==> src/rtl/memory_arbiter.sv <==
// memory_arbiter: arbitrates fetch and data requesters onto one RAM port and holds the LL/SC link
module memory_arbiter #(
  parameter int ADDR_W = 32,
  parameter int DATA_W = 32
) (
  input  logic              CLK,
  input  logic              RST,
  input  logic              iREN,
  input  logic [ADDR_W-1:0] iaddr,
  output logic              ihit,
  output logic [DATA_W-1:0] iload,
  input  logic              dREN,
  input  logic              dWEN,
  input  logic              datomic,
  input  logic [ADDR_W-1:0] daddr,
  input  logic [DATA_W-1:0] dstore,
  output logic              dhit,
  output logic [DATA_W-1:0] dload,
  output logic              ramREN,
  output logic              ramWEN,
  output logic [ADDR_W-1:0] ramaddr,
  output logic [DATA_W-1:0] ramstore,
  input  logic [DATA_W-1:0] ramload,
  input  logic              ram_ready
);
  typedef enum logic [2:0] {IDLE, DACC, IACC, DRESP, IRESP, SCFAIL} state_t;
  state_t state_q, state_d;
  logic [ADDR_W-1:0] addr_q;
  logic [DATA_W-1:0] data_q, load_q;
  logic [ADDR_W-3:0] lla_q;
  logic wr_q, atom_q, llv_q, lg_q;
  logic grant_d, sc_fail;
  // next state: data wins unless it was served last and fetch is also waiting
  always_comb begin
    grant_d = (dREN | dWEN) & (~iREN | ~lg_q);
    sc_fail = dWEN & datomic & (~llv_q | (daddr[ADDR_W-1:2] != lla_q));
    state_d = state_q;
    case (state_q)
      IDLE:    state_d = grant_d ? (sc_fail ? SCFAIL : DACC) : (iREN ? IACC : IDLE);
      DACC:    state_d = ram_ready ? DRESP : DACC;
      IACC:    state_d = ram_ready ? IRESP : IACC;
      default: state_d = IDLE;
    endcase
  end
  assign ramREN   = (state_q == IACC) | ((state_q == DACC) & ~wr_q);
  assign ramWEN   = (state_q == DACC) & wr_q;
  assign ramaddr  = addr_q;
  assign ramstore = data_q;
  assign ihit     = (state_q == IRESP);
  assign dhit     = (state_q == DRESP) | (state_q == SCFAIL);
  assign iload    = load_q;
  assign dload    = load_q;
  // state register, latched request, response data, link and fairness bit
  always_ff @(posedge CLK or posedge RST) begin
    if (RST) begin
      state_q <= IDLE;
      addr_q  <= '0;
      data_q  <= '0;
      load_q  <= '0;
      lla_q   <= '0;
      wr_q    <= 1'b0;
      atom_q  <= 1'b0;
      llv_q   <= 1'b0;
      lg_q    <= 1'b0;
    end else begin
      state_q <= state_d;
      case (state_q)
        IDLE: if (grant_d) begin
          addr_q <= daddr;
          data_q <= dstore;
          wr_q   <= dWEN;
          atom_q <= datomic;
          load_q <= '0;
        end else if (iREN) begin
          addr_q <= iaddr;
          wr_q   <= 1'b0;
          atom_q <= 1'b0;
        end
        DACC: if (ram_ready) load_q <= wr_q ? DATA_W'(atom_q) : ramload;
        IACC: if (ram_ready) load_q <= ramload;
        DRESP: begin
          lg_q <= 1'b1;
          if (!wr_q && atom_q) begin
            llv_q <= 1'b1;
            lla_q <= addr_q[ADDR_W-1:2];
          end else if (wr_q && (atom_q || addr_q[ADDR_W-1:2] == lla_q)) llv_q <= 1'b0;
        end
        IRESP:   lg_q <= 1'b0;
        SCFAIL:  lg_q <= 1'b1;
        default: ;
      endcase
    end
  end
endmodule

==> config.mk <==
export PLATFORM = ihp-sg13g2
export DESIGN_NAME = memory_arbiter
export DESIGN_NICKNAME = d
export VERILOG_FILES = /design/src/rtl/memory_arbiter.sv
export SDC_FILE = /design/constraint.sdc
export NUM_CORES = 1
export LEC_CHECK = 0
export BUFFER_PORTS_ARGS = -buffer_cell sg13g2_buf_2
export CORE_MARGIN = 20
export CORE_UTILIZATION = 35
export DETAILED_ROUTE_END_ITERATION = 10
export GPL_ROUTABILITY_DRIVEN = 0
export PLACE_DENSITY = 0.57
export SKIP_CTS_REPAIR_TIMING = 1
export SYNTH_ARGS = -nofsm -noshare
export SYNTH_HDL_FRONTEND = slang
export SYNTH_SLANG_ARGS = --single-unit
==> constraint.sdc <==
create_clock -name CLK -period 7.38 [get_ports CLK]
set_input_delay 0.369 -clock CLK [delete_from_list [all_inputs] [get_ports CLK]]
set_output_delay 0.369 -clock CLK [all_outputs]
set_load 0.02 [all_outputs]
==> key figures, run 1 <==
STA
  – Min cycle time layout: roughly 1.8 ns
  – Max-fanout violation count: 1
  – Pins Over Slew Limit: 0
  – Worst-Margin Slew: 0.3163 ns
  – Endpoints failing hold: 0
  – Fmax: 555.1 MHz
  – Final Hold Slack: 0.1921 ns
  – Fin Clk Skew: between 0.003 and 0.004 ns
  – RSZ-0062 raised after global routing: no
  – Worst relative slew slack: slightly below 90%
  – Final Setup Violations: 0
  – Setup tns final: 0 ns
  – Final critical-path share of the clock period: 24.41%

GRT
  – First-pass GRT wire length: 42160 µm
  – Antenna violations before repair: 0
  – Grt total ovfl: 0
  – Number of global-route vias before repair: 5484
  – Total track usage: 7.438%
  – Largest net degree at the start of global routing: 17

Clocking
  – Max Root-Sink Buffers: 3
  – Clock slew at reported path FFs: 0.03 ns
  – Root Driver: buf_8
  – TritonCTS clock tree: done
  – Worst skew pair latency: 0.36 ns
  – CTS H-Tree Depth: 5
  – CTS sink count: 133
  – CTS Buf Count: 49

Layout
  – Fraction of layout cells with a size suffix above 1: 36.01%
  – Most frequent cells in the layout: 266 x buf_2, 133 x dfrbpq_1, 97 x mux2_1
  – P&R area growth vs syn: 30.39%
  – Fillers: 1948
  – Commonest non-fill, non-tap cell in the layout: buf_2
  – # nets final: 1029
  – Inserted Diodes: 0

Logic synthesis
  – Synth Flop Type: dfrbpq_1
  – Area leader, netlist: dfrbpq_1
  – Share of the yosys chip area belonging to registers: 54.48%
  – Syn_nets: 711
  – Synth Instances: 576
  – Syn. warnings: 1
  – Ranking of synthesized cells by area: dfrbpq_1 54%, mux2_1 15%, a21oi_1 4.9%
  – Share of Yosys cell area claimed by the top area cell type: between 50 and 60%
  – Mapped cell area: 11960 µm²
  – #FFs+latches synth: 133
  – Synth unique cells: 28
  – Syn avg cell area: 20.76 µm²

Critical path
  – Worst EP arrival: 2.05 ns
  – WS Path Type: flip-flop to flip-flop
  – CP delay by family, top: buffers and inverters
  – Critical path peak fanout: 8
  – Critical path launch point type: flip-flop
  – Worst path most repeated cell: buf_1
  – CP cell instances: buf_1, nor2b_2, nand3_1, nor2_2, buf_1, buf_1, buf_1, mux2_1
  – Largest stage delay on the critical path: 0.26 ns
  – Crit path buf inv count: 4
  – CP Capture Type: flip-flop
  – CP max stage cell: buf_1
  – CP Data Required Time: 7.62 ns

Floorplanning
  – Core region area: approximately 33000 µm²
  – # IOs: ~270
  – Tap cells: 0
  – Row cnt: 48
  – Starting Density: 35.76%
  – Die X: 224.8 µm
  – Die Span Y: 224.8 µm
  – Full die area: 50560 µm²

Routing
  – DRT Metal2 WL: 13960 µm
  – Drt drc: 0
  – Pre-antenna DRT Iters: 4
  – Number of routed nets with antenna violations: 0
  – Post-DR wirelength/cell: about 32 µm
  – Via count: between 4k and 5k
  – Vias per inst: roughly 5.4
  – DRT iter0 DRCs: ~190
  – DR WL Metal3: 14590 µm
  – Post-Route WL: approximately 29000 µm
  – Metal4 wire length: ~29 µm

Pwr
  – Peak VDD IR: 2.125 mV
  – Comb power frac: 30.7%
  – Power Density: 232.5 nW/µm²
  – Net Switching: 1.000 mW
  – Sw frac: 27.60%
  – Static Leak: approximately 1200 nW
  – Total internal power: 2.623 mW
  – Sequential power share: between 40 and 50%
  – Clk pwr share: approximately a quarter

Outcome
  – Status: finished with violations
  – Failing checks: fanout limit

Placement
  – PortBufs: 266
  – Post-DP HPWL: 23490 µm

Min path
  – Tightest Hold Check Type: input pin to flip-flop

Run
  – Max-Cap Viols: 0
## sequential cells by signal, summed over array words and instances, names as in the netlist
signal    flops
ramstore     32
atom_q        1
state_q       3
dload        32
lg_q          1
wr_q          1
ramaddr      32
lla_q        30
llv_q         1
## synthesized netlist by cell type, types with 2 or more instances
| library cell | instances |
|---|---|
| nand3_1 | 3 |
| a21oi_1 | 64 |
| nor3_2 | 2 |
| nor2b_1 | 36 |
| a21o_1 | 3 |
| xnor2_1 | 34 |
| dfrbpq_1 | 133 |
| xor2_1 | 27 |
| buf_8 | 15 |
| nand2b_1 | 2 |
| nor4_1 | 9 |
| mux2_1 | 97 |
| nor2b_2 | 2 |
| inv_1 | 3 |
| and2_1 | 36 |
| nor2_1 | 37 |
| buf_1 | 34 |
| nor3_1 | 7 |
| nor2_2 | 3 |
| nand4_1 | 10 |
| buf_4 | 2 |
| buf_2 | 11 |
## metrics by stage
step	area (µm²)	std cells	utilization, %	total power, mW	setup slack, ns
2_1_floorplan	11960	576	-	2.420	4.531
3_3_place_gp	14060	843	42.05	2.727	5.570
3_5_place_dp	14060	843	42.05	2.733	5.529
4_1_cts	15590	897	46.63	3.651	5.539
5_1_grt	15590	897	46.63	3.806	5.419
6_report	15590	897	46.63	3.625	5.579
## area by class of cell
class,instances,area [µm²],area share (%)
timing repair buffer,330,2878,18.45
inverter,3,16.33,0.1047
multi-input combinational,377,4652,29.83
sequential,133,6516,41.78
clock buffer,49,1504,9.646
clock inverter,5,27.22,0.1745
## layer usage
metal	track usage [%]	part of all wire [%]
Metal3	13.49	51
Metal5	0	0
Metal4	0	0.10
Metal2	16.53	49
## worst register-to-register path, stage delays in order, from the launching register on
cell	delay [ns]
dfrbpq_1	0.18
buf_1	0.15
nor2b_2	0.10
nand3_1	0.16
nor2_2	0.19
buf_1	0.20
buf_1	0.26
buf_1	0.25
mux2_1	0.20
## final timing paths
| check | start | to | slack (ns) | cells past startpoint |
|---|---|---|---|---|
| worst max register to register | state_q[2] | lla_q[0] | 5.58 | 8 |
| worst min register to register | state_q[2] | state_q[1] | 0.26 | 1 |
| worst max-delay path | state_q[2] | lla_q[0] | 5.58 | 8 |
| worst min-delay path | dstore[6] | ramstore[6] | 0.19 | 2 |
| max in group asynchronous | RST | lla_q[13] | 5.91 | 7 |
| min in group asynchronous | RST | ramstore[16] | 0.33 | 2 |
## cell families (layout without fill, tap and decap cells)
group,after synthesis,in the layout,share of synthesized area [%]
simple gates,151,151,11.53
flops,133,133,54.48
mux,97,97,14.72
compound gates,68,68,5.250
buf+inv,66,387,6.615
xor+xnor,61,61,7.404
## power groups by stage
stage	clock (mW)	combinational [mW]	sequential (mW)
5_1_grt	0.954	1.21	1.64
3_5_place_dp	0	1.12	1.61
2_1_floorplan	0	0.726	1.69
3_3_place_gp	0	1.12	1.61
6_report	0.908	1.11	1.60
4_1_cts	0.917	1.13	1.61
(Power assumes the default switching activity.)
==> run 2, diff against run 1 <==
- ABC_AREA: unset -> 1
- PLACE_DENSITY: 0.57 -> 0.59
- clock period: 7.38 -> 1.65 ns (I/O delays scaled with it)
==> run 2 against run 1 <==
Effect of this change:
- the run still ends with fanout limit unresolved
- sequential power rose to 4.4 times the previous value
- hold slack got worse by 0.036 ns
- combinational power rose to 4.7 times the previous value
- setup slack lost 5.5 ns
- register-to-register slack worse by 5.5 ns
- cell area up 18%
- cell count up 40%
- largest cell class unchanged
==> key figures, run 2 <==
Outcome
  – Status: finished with violations
  – Failing checks: fanout limit

Floorplanning
  – Row cnt: 48
  – Die X: between 200 and 250 µm
  – Die Span Y: 227.3 µm
  – # IOs: 267
  – Tap cells: 0
  – Starting Density: 36.25%
  – Core region area: 33880 µm²
  – Full die area: a little over 50000 µm²

Clocking
  – CTS H-Tree Depth: 5
  – Max Root-Sink Buffers: 3
  – CTS sink count: 133
  – CTS Buf Count: 49
  – Root Driver: buf_8
  – TritonCTS clock tree: done
  – Clock slew at reported path FFs: 0.03 ns
  – Worst skew pair latency: 0.37 ns

STA
  – Endpoints failing hold: 0
  – Worst-Margin Slew: 0.3087 ns
  – Setup tns final: 0 ns
  – Fin Clk Skew: 0.005121 ns
  – Pins Over Slew Limit: 0
  – Worst relative slew slack: around 88%
  – Fmax: 638.5 MHz
  – Min cycle time layout: 1.566 ns
  – Final critical-path share of the clock period: 94.92%
  – Final Setup Violations: 0
  – Max-fanout violation count: 1
  – Final Hold Slack: between 0.15 and 0.2 ns

Pwr
  – Sequential power share: 43.1%
  – Total Power: between 15 and 20 mW
  – Clk pwr share: 25.0%
  – Sw frac: 29.34%
  – Power Density: 890.4 nW/µm²
  – Comb power frac: 31.9%
  – Peak VDD IR: about 14 mV
  – Net Switching: 4.788 mW
  – Total internal power: 11.53 mW
  – Static Leak: approximately 1100 nW

Routing
  – Via count: 6495
  – Vias per inst: 5.167
  – Pre-antenna DRT Iters: 4
  – Drt drc: 0
  – Post-DR wirelength/cell: between 20 and 30 µm
  – Post-Route WL: about 35000 µm
  – Number of routed nets with antenna violations: 0
  – DRT iter0 DRCs: 270

Placement
  – Post-DP HPWL: 26250 µm
  – PortBufs: between 200 and 300
  – Placed cells: approximately 1.1k
  – Post-place instance area: approximately 15000 µm²

Layout
  – Commonest non-fill, non-tap cell in the layout: buf_2
  – # nets final: 1389
  – Most frequent cells in the layout: 273 x buf_2, 134 x dlygate4sd3_1, 133 x dfrbpq_1
  – Fraction of layout cells with a size suffix above 1: 29.04%
  – Fillers: 1876
  – Area of the multi-input gates: roughly 4500 µm²
  – Inserted Diodes: 0
  – Final cell count without fillers: between 1k and 1.5k
  – Register area: 6516 µm²
  – P&R area growth vs syn: 49.25%
  – Post-Layout Inst Area: 18330 µm²

Critical path
  – CP Data Required Time: roughly 1.9 ns
  – Critical path launch point type: input pin
  – WS Path Type: input pin to flip-flop
  – Worst EP arrival: around 1.8 ns
  – Critical path peak fanout: 8
  – CP Capture Type: flip-flop
  – R2R Setup Slk: roughly 0.10 ns

Logic synthesis
  – Synth Instances: 794
  – #FFs+latches synth: 133
  – Share of the yosys chip area belonging to registers: 53.06%
  – Commonest cells in the netlist: 133 x dfrbpq_1, 123 x nor2_1, 120 x nand2_1, 102 x inv_1, 66 x o21ai_1
  – Area leader, netlist: dfrbpq_1
  – Syn_nets: around 930
  – Syn avg cell area: 15.47 µm²
  – Synth Flop Type: dfrbpq_1
  – Ranking of synthesized cells by area: dfrbpq_1 53%, nor2_1 7.3%, nand2_1 7.1%
  – Syn. warnings: 1
  – Share of Yosys cell area claimed by the top area cell type: a little over half
  – Top-count cell post-synth: dfrbpq_1
  – Mapped cell area: around 12000 µm²
  – Synth unique cells: 26

GRT
  – Number of global-route vias before repair: 6454
  – Grt total ovfl: 0
  – First-pass GRT wire length: between 40000 and 50000 µm
  – Total track usage: 8.126%
  – Antenna violations before repair: 0
  – Largest net degree at the start of global routing: 17

Min path
  – Tightest Hold Check Type: input pin to flip-flop

Run
  – Max-Cap Viols: 0
-- run 2: metal layers --
metal   GRT usage, %  up-vias  wire length (µm)  share of wire [%]
Metal5             0        -                 0                  0
Metal4        0.1110        0               717                2.1
Metal3         13.62       87             15500                 45
Metal2         19.40     2893             18360                 53
Metal1             -     3515                 -                  -
-- run 2: worst max-delay path, stage by stage --
cell and delay (ns):
dlygate4sd3_1 0.36, buf_2 0.10, nor2_1 0.13, inv_1 0.06, o21ai_1 0.13, buf_8 0.13, buf_1 0.19, buf_1 0.15
a21oi_1 0.05, a22oi_1 0.07, dlygate4sd3_1 0.37
-- run 2: cell families (layout without fill, tap and decap cells) --
group / count (synthesis) / after routing / synth area share (%)
and+or+nand+nor: 301 / 301 / 19.24
DFF: 133 / 133 / 53.06
xor gates and xnor gates: 17 / 17 / 2.009
AOI/OAI and AO/OA: 140 / 140 / 10.82
buffers and inverters: 171 / 634 / 10.15
muxes: 32 / 32 / 4.728
-- run 2: path summary, 6_finish.rpt --
check / startpoint / end / cells past startpoint
setup / recovery: dWEN / ramaddr[20] / 11
hold / removal: dREN / atom_q / 7
setup reg to reg: state_q[0] / ramaddr[20] / 10
hold reg to reg: lla_q[26] / lla_q[26] / 2
max in group asynchronous: RST / ramaddr[31] / 5
min in group asynchronous: RST / dload[2] / 3
-- run 2: layout make-up --
type,instances,share of cell area (%)
Inverter,105,3.177
Clock buffer,49,8.205
Multi-Input combinational cell,490,24.66
Timing Repair Buffer,475,28.27
Sequential cell,133,35.54
Clock inverter,5,0.1485
-- run 2: power by group through the flow --
stage	logic [mW]	registers (mW)	clock network (mW)
floorplan	2.63	7.42	0
global placement	4.71	7.04	0
detailed placement	4.72	7.05	0
CTS	4.75	7.03	4.13
global route	5.74	7.17	4.29
finish	5.20	7.04	4.09
-- run 2: through the flow --
stage	setup WS, ns	utilization, %
after floorplan	0.1972	-
after global placement	0.2616	43.13
final	0.08382	54.11
after global routing	-0.002269	54.11
after detailed placement	0.1895	43.13
after CTS	0.1819	47.65
